[config.mk]
export PLATFORM = ihp-sg13g2
export DESIGN_NAME = mem_stage_ctrl
export DESIGN_NICKNAME = d
export VERILOG_FILES = /design/src/rtl/mem_stage_ctrl.sv
export SDC_FILE = /design/constraint.sdc
export NUM_CORES = 1
export LEC_CHECK = 0
export BUFFER_PORTS_ARGS = -buffer_cell sg13g2_buf_2
export CORE_MARGIN = 25
export CORE_UTILIZATION = 30
export DETAILED_ROUTE_END_ITERATION = 8
export PLACE_DENSITY = 0.56
export SKIP_CTS_REPAIR_TIMING = 1
export SYNTH_ARGS = -nofsm -noshare
export SYNTH_HDL_FRONTEND = slang
export SYNTH_SLANG_ARGS = --single-unit
[constraint.sdc]
create_clock -name clk -period 1.25 [get_ports clk]
set_input_delay 0.25 -clock clk [delete_from_list [all_inputs] [get_ports clk]]
set_output_delay 0.25 -clock clk [all_outputs]
set_load 0.01 [all_outputs]
[src/rtl/mem_stage_ctrl.sv]
// Data-memory stage of the multicycle ARM core: LDR/STR word/byte accesses against a
// synchronous single-port RAM (read-modify-write for byte stores), then Rd/Rn writeback.
module mem_stage_ctrl #(
    parameter int ADDR_W = 6
) (
    input  logic              clk,
    input  logic              nreset,
    input  logic              in_valid,
    output logic              in_ready,
    input  logic              is_mem,
    input  logic              load_store,
    input  logic              byte_word,
    input  logic              pre_post,
    input  logic              write_back,
    input  logic [31:0]       alu_result,
    input  logic [31:0]       base_addr,
    input  logic [31:0]       store_data,
    input  logic [3:0]        rd_in,
    input  logic [3:0]        rn_in,
    output logic [ADDR_W-1:0] ram_addr,
    output logic              ram_re,
    output logic              ram_we,
    output logic [31:0]       ram_wdata,
    input  logic [31:0]       ram_rdata,
    output logic              out_valid,
    input  logic              out_ready,
    output logic [3:0]        wb_rd,
    output logic              wb_rd_en,
    output logic [31:0]       wb_data,
    output logic [3:0]        wb_rn,
    output logic              wb_rn_en,
    output logic [31:0]       wb_base,
    output logic              addr_fault
);

    typedef enum logic [2:0] {S_IDLE, S_READ, S_CAPT, S_WRITE, S_RESP} state_t;

    state_t state_q, state_d;

    logic              mem_q, ld_q, byte_q, pre_q, wbk_q, fault_q;
    logic              mem_d, ld_d, byte_d, pre_d, wbk_d, fault_d;
    logic [31:0]       alu_q, sdata_q, data_q;
    logic [31:0]       alu_d, sdata_d, data_d;
    logic [3:0]        rd_q, rn_q, rd_d, rn_d;
    logic [ADDR_W+1:0] ea_q, ea_d;

    logic              accept;
    logic [ADDR_W+1:0] ea_in;
    logic              fault_in;
    logic              unused_base_hi;

    function automatic logic [7:0] byte_lane(input logic [31:0] w, input logic [1:0] lane);
        case (lane)
            2'd0:    return w[7:0];
            2'd1:    return w[15:8];
            2'd2:    return w[23:16];
            default: return w[31:24];
        endcase
    endfunction

    function automatic logic [31:0] merge_lane(input logic [31:0] w, input logic [7:0] b,
                                               input logic [1:0] lane);
        logic [31:0] m;
        m = w;
        case (lane)
            2'd0:    m[7:0]   = b;
            2'd1:    m[15:8]  = b;
            2'd2:    m[23:16] = b;
            default: m[31:24] = b;
        endcase
        return m;
    endfunction

    // Only the RAM-visible address bits are kept, so high address bits wrap.
    assign accept         = in_valid & in_ready;
    assign ea_in          = pre_post ? alu_result[ADDR_W+1:0] : base_addr[ADDR_W+1:0];
    assign fault_in       = is_mem & ~byte_word & (ea_in[1:0] != 2'b00);
    assign unused_base_hi = ^base_addr[31:ADDR_W+2];

    always_ff @(posedge clk or posedge nreset) begin
        if (nreset) state_q <= S_IDLE;
        else        state_q <= state_d;
    end

    always_comb begin
        state_d = state_q;
        case (state_q)
            S_IDLE: begin
                if (accept) begin
                    if (!is_mem || fault_in)       state_d = S_RESP;
                    else if (load_store || byte_word) state_d = S_READ;
                    else                           state_d = S_WRITE;
                end
            end
            S_READ:  state_d = S_CAPT;
            S_CAPT:  state_d = ld_q ? S_RESP : S_WRITE;
            S_WRITE: state_d = S_RESP;
            S_RESP:  if (out_ready) state_d = S_IDLE;
            default: state_d = S_IDLE;
        endcase
    end

    // Captured instruction fields; only state is reset, outputs are gated by state.
    always_comb begin
        mem_d   = mem_q;
        ld_d    = ld_q;
        byte_d  = byte_q;
        pre_d   = pre_q;
        wbk_d   = wbk_q;
        fault_d = fault_q;
        alu_d   = alu_q;
        sdata_d = sdata_q;
        data_d  = data_q;
        rd_d    = rd_q;
        rn_d    = rn_q;
        ea_d    = ea_q;
        if (accept) begin
            mem_d   = is_mem;
            ld_d    = load_store;
            byte_d  = byte_word;
            pre_d   = pre_post;
            wbk_d   = write_back;
            fault_d = fault_in;
            alu_d   = alu_result;
            sdata_d = store_data;
            data_d  = alu_result;
            rd_d    = rd_in;
            rn_d    = rn_in;
            ea_d    = ea_in;
        end else if (state_q == S_CAPT) begin
            if (ld_q)
                data_d = byte_q ? {24'd0, byte_lane(ram_rdata, ea_q[1:0])} : ram_rdata;
            else
                data_d = merge_lane(ram_rdata, sdata_q[7:0], ea_q[1:0]);
        end
    end

    always_ff @(posedge clk) begin
        mem_q   <= mem_d;
        ld_q    <= ld_d;
        byte_q  <= byte_d;
        pre_q   <= pre_d;
        wbk_q   <= wbk_d;
        fault_q <= fault_d;
        alu_q   <= alu_d;
        sdata_q <= sdata_d;
        data_q  <= data_d;
        rd_q    <= rd_d;
        rn_q    <= rn_d;
        ea_q    <= ea_d;
    end

    always_comb begin
        in_ready   = (state_q == S_IDLE) & ~nreset;
        ram_re     = (state_q == S_READ) & ~nreset;
        ram_we     = (state_q == S_WRITE) & ~nreset;
        ram_addr   = '0;
        ram_wdata  = '0;
        out_valid  = 1'b0;
        addr_fault = 1'b0;
        wb_rd      = '0;
        wb_rn      = '0;
        wb_rd_en   = 1'b0;
        wb_rn_en   = 1'b0;
        wb_data    = '0;
        wb_base    = '0;
        if (state_q == S_READ || state_q == S_WRITE)
            ram_addr = ea_q[ADDR_W+1:2];
        if (state_q == S_WRITE)
            ram_wdata = byte_q ? data_q : sdata_q;
        if (state_q == S_RESP) begin
            out_valid  = 1'b1;
            addr_fault = fault_q;
            wb_rd      = rd_q;
            wb_rn      = rn_q;
            wb_rd_en   = ~fault_q & (~mem_q | ld_q);
            wb_rn_en   = mem_q & ~fault_q & (~pre_q | wbk_q);
            wb_data    = (~fault_q & (~mem_q | ld_q)) ? data_q : 32'd0;
            wb_base    = (mem_q & ~fault_q) ? alu_q : 32'd0;
        end
    end

endmodule

==> metrics, run 1 <==
Area growth syn-to-layout=46.8%; remaining global-route overflow=0; Initial DRT Pass Iterations=5; final worst slack=-0.311 ns; synth warn=1; reg2reg path depth=10; register bit total from synthesis=roughly 120; max-slew violations=0; Metal2 wire length=19900 microns; Hold WC Path Type=in -> reg; CTS Buffer Depth=3; cell area power density=1130 nW/um^2; Top cell by count, worst path=buf_2; clock skew=between 0.007 and 0.008 ns; dpl hpwl=31800 microns; final hold vios=0; worst-margin pin slew=0.272 ns; Die X=255 microns; r2r endpoint=data_q[16]; Seq/Total Area, Yosys=a little under half; critical path's slowest cell=dfrbpq_2; critical path's largest stage delay=about 0.18 ns; vias in the first global route=6901; multiplexer share of the synthesized area=16.6%; # IOs=262; number of buffers created by CTS=49; CTS H-tree depth=5; Fin Hold WS=0.0661 ns; synthesized area per cell=about 17 sq um; Tmin final=1.56 ns; diodes inserted=0; Max-cap violations=0; Compound-Gate Fraction of Synth Area=between 10% and 20%; Worst EP arrival=1.31 ns; Net count, final=1337; r2r setup slk=-0.04 ns; WL Metal4=427 microns; Initial Util=30.7%; Clock Sink Count=~120; fraction of layout cells with a size suffix above 1=approximately a third; synth unique cells=25; most common flop cell mapped by yosys=dfrbpq_1; die footprint=about 65000 sq um; RePlAce Congestion=between 0.5 and 0.6; Critical path buffers and inverters=4; crit start category=register; unrepaired setup endpoints after global routing=true; largest net degree at the start of global routing=17; setup slack at placement=-0.137 ns; crit path cell chain=nor2_2 > nand2_2 > nor3_2 > buf_2 > buf_8 > buf_16 > and2_1 > buf_2; peak supply drop=0.0117 V; Post-Syn Instances=just over 700; Tapcells=0; Die Ht=255 microns; Worst Setup SP=state_q[1]; status=complete, but fails checks; first-pass GRT wire length=54500 microns; Rel. slew slack=89.1%; Worst-path clk slew=0.02 ns; synthesized area=12600 sq um; largest family of logic cells by synthesized area=multiplexers; RR Startpoint=state_q[0]; Root Driver=buf_8; DRC viols=0; Skew-Pair Late Insertion Delay=around 0.37 ns; CP Depth=8; Critical Path End Type=output port; core area=40900 sq um; # rows=53; Req. time, crit path=1.00 ns; area share of xor/xnor cells in the synthesized design=0%; Max FO, Critical Path=8; detailed-route via count=between 6000 and 7000; post-route ant nets=0; Post-Route WL=around 40000 microns; Leakage=approximately 1500 nW; Port Buffers=237; Metal3 WL=around 19000 microns; failing checks=max-fanout violations, negative setup slack; DRT iter0 DRCs=264; Avg Vias per Cell=approximately 5.4; pins over their fanout limit=1; wire length per cell=32.4 microns; TritonCTS clock tree=done; simple-gate share of the synthesized area=around 16%; Setup-failing EPs final=121; kind of cell adding the most delay to the critical path=buffers and inverters; WS Path Type=reg -> out; Critical Path End=wb_base[1]; antenna violations before repair=0; period utilization=125%; overall routing resource usage=7.79%; fmax=between 600 and 700 MHz
## final cells by class
type                       instances  area (sq um)
tie                              118           856
fill                            2521         22400
clock inverter                     7          38.1
inverter                           6          38.1
clock buffer                      49          1500
timing repair buffer             367          4090
multi-input combinational        529          5970
sequential                       121          5940
## layout by cell type, fill, tap and decap left out, types with 3 or more instances in the layout
| cell type | n |
|---|---|
| buf_2 | 261 |
| tiehi | 118 |
| dfrbpq_1 | 116 |
| mux2_1 | 115 |
| o21ai_1 | 92 |
| and2_1 | 80 |
| buf_8 | 75 |
| nand2_1 | 53 |
| buf_1 | 48 |
| nor2b_1 | 43 |
| a21oi_1 | 42 |
| a221oi_1 | 32 |
| nor2_1 | 31 |
| buf_16 | 21 |
| inv_1 | 12 |
| buf_4 | 11 |
| nor2_2 | 10 |
| a22oi_1 | 9 |
| dfrbpq_2 | 5 |
| nand2b_1 | 4 |
| nand2_2 | 3 |
| a21o_1 | 3 |
## power by group
part / total (W) / switching [W] / internal (W)
sequential: 0.00873 / 0.000856 / 0.00787
combinational: 0.00665 / 0.00306 / 0.00359
clock: 0.00537 / 0.00156 / 0.00381
total: 0.0207 / 0.00548 / 0.0153
## cells by family (layout without fill, tap and decap cells)
family,count (synthesis),in the layout
AOI/OAI and AO/OA,178,178
other,1,118
and+or+nand+nor,236,236
muxes,115,115
DFF,121,121
buffers and inverters,68,429
## through the flow
step / cell area (sq um) / setup TNS [ns] / std cells / total power (W) / util (%)
2_1_floorplan: 13400 / 0 / 836 / 0.0124 / -
3_3_place_gp: 16200 / -2.13 / 1125 / 0.0147 / 39.5
3_5_place_dp: 16200 / -3.25 / 1125 / 0.0148 / 39.5
4_1_cts: 17700 / -40.12 / 1181 / 0.0203 / 43.3
5_1_grt: 18400 / -37.12 / 1197 / 0.0219 / 45.1
6_report: 18400 / -26.16 / 1197 / 0.0207 / 45.1
## cells in the mapped netlist, types with 9 or more instances
| library cell | n | share of area [%] |
|---|---|---|
| a21oi_1 | 42 | 3.0 |
| a221oi_1 | 32 | 3.7 |
| a22oi_1 | 9 | 0.78 |
| and2_1 | 82 | 5.9 |
| buf_1 | 26 | 1.5 |
| buf_2 | 22 | 1.6 |
| buf_8 | 10 | 1.9 |
| dfrbpq_1 | 121 | 47 |
| mux2_1 | 115 | 17 |
| nand2_1 | 54 | 3.1 |
| nor2_1 | 40 | 2.3 |
| nor2b_1 | 45 | 3.3 |
| o21ai_1 | 92 | 6.6 |
## state kept, by name (all words and copies together) (netlist names)
| name | count |
|---|---|
| alu_q | 32 |
| data_q | 32 |
| sdata_q | 32 |
| ea_q | 8 |
| rd_q | 4 |
| rn_q | 4 |
| state_q | 3 |
| byte_q | 1 |
| fault_q | 1 |
| ld_q | 1 |
| mem_q | 1 |
| pre_q | 1 |
| wbk_q | 1 |
## metal layers
layer   up-vias  GRT usage [%]  part of all wire, %
Metal3       88           13.6                   48
Metal4        0          0.127                  1.1
Metal1     3435              -                    -
Metal5        -              0                    0
Metal2     2933           17.8                   51
## worst min-delay path by stage
stage | cells after the start | end | from | slack [ns]
after detailed placement | 2 | ea_q[5] | ea_q[5] | 0.28
after CTS | 2 | sdata_q[13] | store_data[13] | 0.03
after floorplan | 2 | ea_q[2] | ea_q[2] | 0.26
after global placement | 2 | ea_q[5] | ea_q[5] | 0.27
after global routing | 2 | sdata_q[20] | store_data[20] | 0.03
final | 2 | sdata_q[1] | store_data[1] | 0.07
Power figures use the tool's default switching activity.
==> run 2, diff against run 1 <==
GPL_TIMING_DRIVEN = 0   (was default)
SLEW_MARGIN = 20   (was default)
clock period = 1.6 ns   (was 1.25 ns; I/O delays follow)
==> run 2 against run 1 <==
  * The run still ends with max-fanout violations, negative setup slack unresolved
  * Sequential power down 22%
  * Die area unchanged
  * Via count up 1.1%
  * Non-clock buffer count up 6
  * Utilization up 0.47 points
  * Critical endpoint is now wb_data[25]
==> metrics, run 2 (same netlist as run 1, synthesis figures left out) <==
status=complete, but fails checks; failing checks=max-fanout violations, negative setup slack; crit path cell chain=buf_2 > buf_8 > nor2_2 > nand2_2 > nor3_2 > buf_8 > buf_16 > buf_16 > and2_1 > buf_2; peak supply drop=0.0291 V; diodes inserted=0; vias in the first global route=6990; Initial Util=roughly 31%; fmax=559 MHz; largest registers=alu_q: 32 flops, data_q: 32 flops, sdata_q: 32 flops; Die Ht=255 microns; Die X=255 microns; kind of cell adding the most delay to the critical path=buffers and inverters; CTS Buffer Depth=3; largest net degree at the start of global routing=17; post-route ant nets=0; WS Path Type=reg -> out; Max-cap violations=0; Skew-Pair Late Insertion Delay=0.38 ns; period utilization=112%; die footprint=64800 sq um; max-slew violations=0; clock skew=0.0284 ns; critical path's slowest cell=dfrbpq_1; pins over their fanout limit=1; placed instance area=15900 sq um; Setup-failing EPs final=100; Net count, final=1343; final worst slack=-0.189 ns; # IOs=262; critical path's largest stage delay=approximately 0.18 ns; Area growth syn-to-layout=48.3%; overall routing resource usage=8.40%; worst-margin pin slew=0.321 ns; Hold WC Path Type=in -> reg; unrepaired setup endpoints after global routing=true; DRC viols=0; Util after Layout=45.6%; Root Driver=buf_8; Max FO, Critical Path=8; Worst EP arrival=1.47 ns; Tot Pwr=0.0165 W; Critical Path End Type=output port; Rel. slew slack=87.2%; antenna violations before repair=0; Initial DRT Pass Iterations=4; TritonCTS clock tree=done; Avg Vias per Cell=5.43; Clock Sink Count=121; Tapcells=0; Critical path buffers and inverters=6; wire length per cell=35.3 microns; crit start category=register; core area=between 40000 and 50000 sq um; Req. time, crit path=1.28 ns; most frequent cells in the layout=buf_2 (254), dfrbpq_1 (119), tiehi (118); Port Buffers=236; final non-filler cell total=~1200; detailed-route via count=6528; Worst-path clk slew=0.02 ns; fraction of layout cells with a size suffix above 1=31.6%; Post-Route WL=between 40000 and 50000 microns; Tmin final=1.79 ns; CTS H-tree depth=5; cell area power density=886 nW/um^2; commonest non-fill, non-tap cell in the layout=buf_2; number of buffers created by CTS=49; DRT iter0 DRCs=318; final hold vios=0; placed cell count=around 1100; remaining global-route overflow=0; first-pass GRT wire length=58200 microns; RePlAce Congestion=around 0.58; # rows=53; Leakage=1540 nW; dpl hpwl=34900 microns; final instance area=18600 sq um
## run 2: where the power goes
group / internal (W) / total, W / switching [W]
clock: 0.00297 / 0.00419 / 0.00122
combinational: 0.00291 / 0.00548 / 0.00257
sequential: 0.00614 / 0.00683 / 0.000684
total: 0.0120 / 0.0165 / 0.00448
## run 2: worst paths after layout
path,startpoint,end,slack (ns),depth (start not counted)
max,state_q[1],wb_data[25],-0.19,10
min,store_data[0],sdata_q[0],0.13,2
max reg2reg,state_q[2],data_q[27],0.07,10
min reg2reg,ea_q[5],ea_q[5],0.28,2
max in group asynchronous,nreset,state_q[0],1.27,2
min in group asynchronous,nreset,state_q[1],0.30,2
## run 2: metal layers
metal   vias up  wire length (microns)  GRT usage (%)
Metal3       99                  20400           14.7
Metal4        0                    994              0
Metal2     2966                  21000           19.4
Metal1     3463                      -              -
Metal5        -                      0              0
## run 2: cell type report
| type | count | area, sq um |
|---|---|---|
| repair buffers | 311 | 3340 |
| flip-flops and latches | 121 | 5930 |
| tie cells | 118 | 856 |
| fillers | 2473 | 22200 |
| plain buffers | 62 | 983 |
| clock inverters | 7 | 38.1 |
| clock buffers | 49 | 1500 |
| multi-input cells | 529 | 5940 |
| inverters | 6 | 34.5 |
## run 2: metrics by stage
| step | setup WS (ns) | setup TNS, ns | hold WS [ns] |
|---|---|---|---|
| 2_1_floorplan | 0.427 | 0 | 0.262 |
| 3_3_place_gp | -0.119 | -2.73 | 0.272 |
| 3_5_place_dp | -0.390 | -24.16 | 0.277 |
| 4_1_cts | -0.809 | -67.26 | 0.101 |
| 5_1_grt | -0.252 | -19.05 | 0.0430 |
| 6_report | -0.189 | -12.54 | 0.127 |
## run 2: worst register-to-register path, stage by stage (launching register included)
cell and delay [ns]:
dfrbpq_1 0.18, buf_8 0.08, buf_4 0.09, nor4_2 0.19, buf_1 0.11, and2_1 0.10, buf_8 0.11, buf_8 0.08
buf_1 0.18, a221oi_1 0.16, o21ai_1 0.13
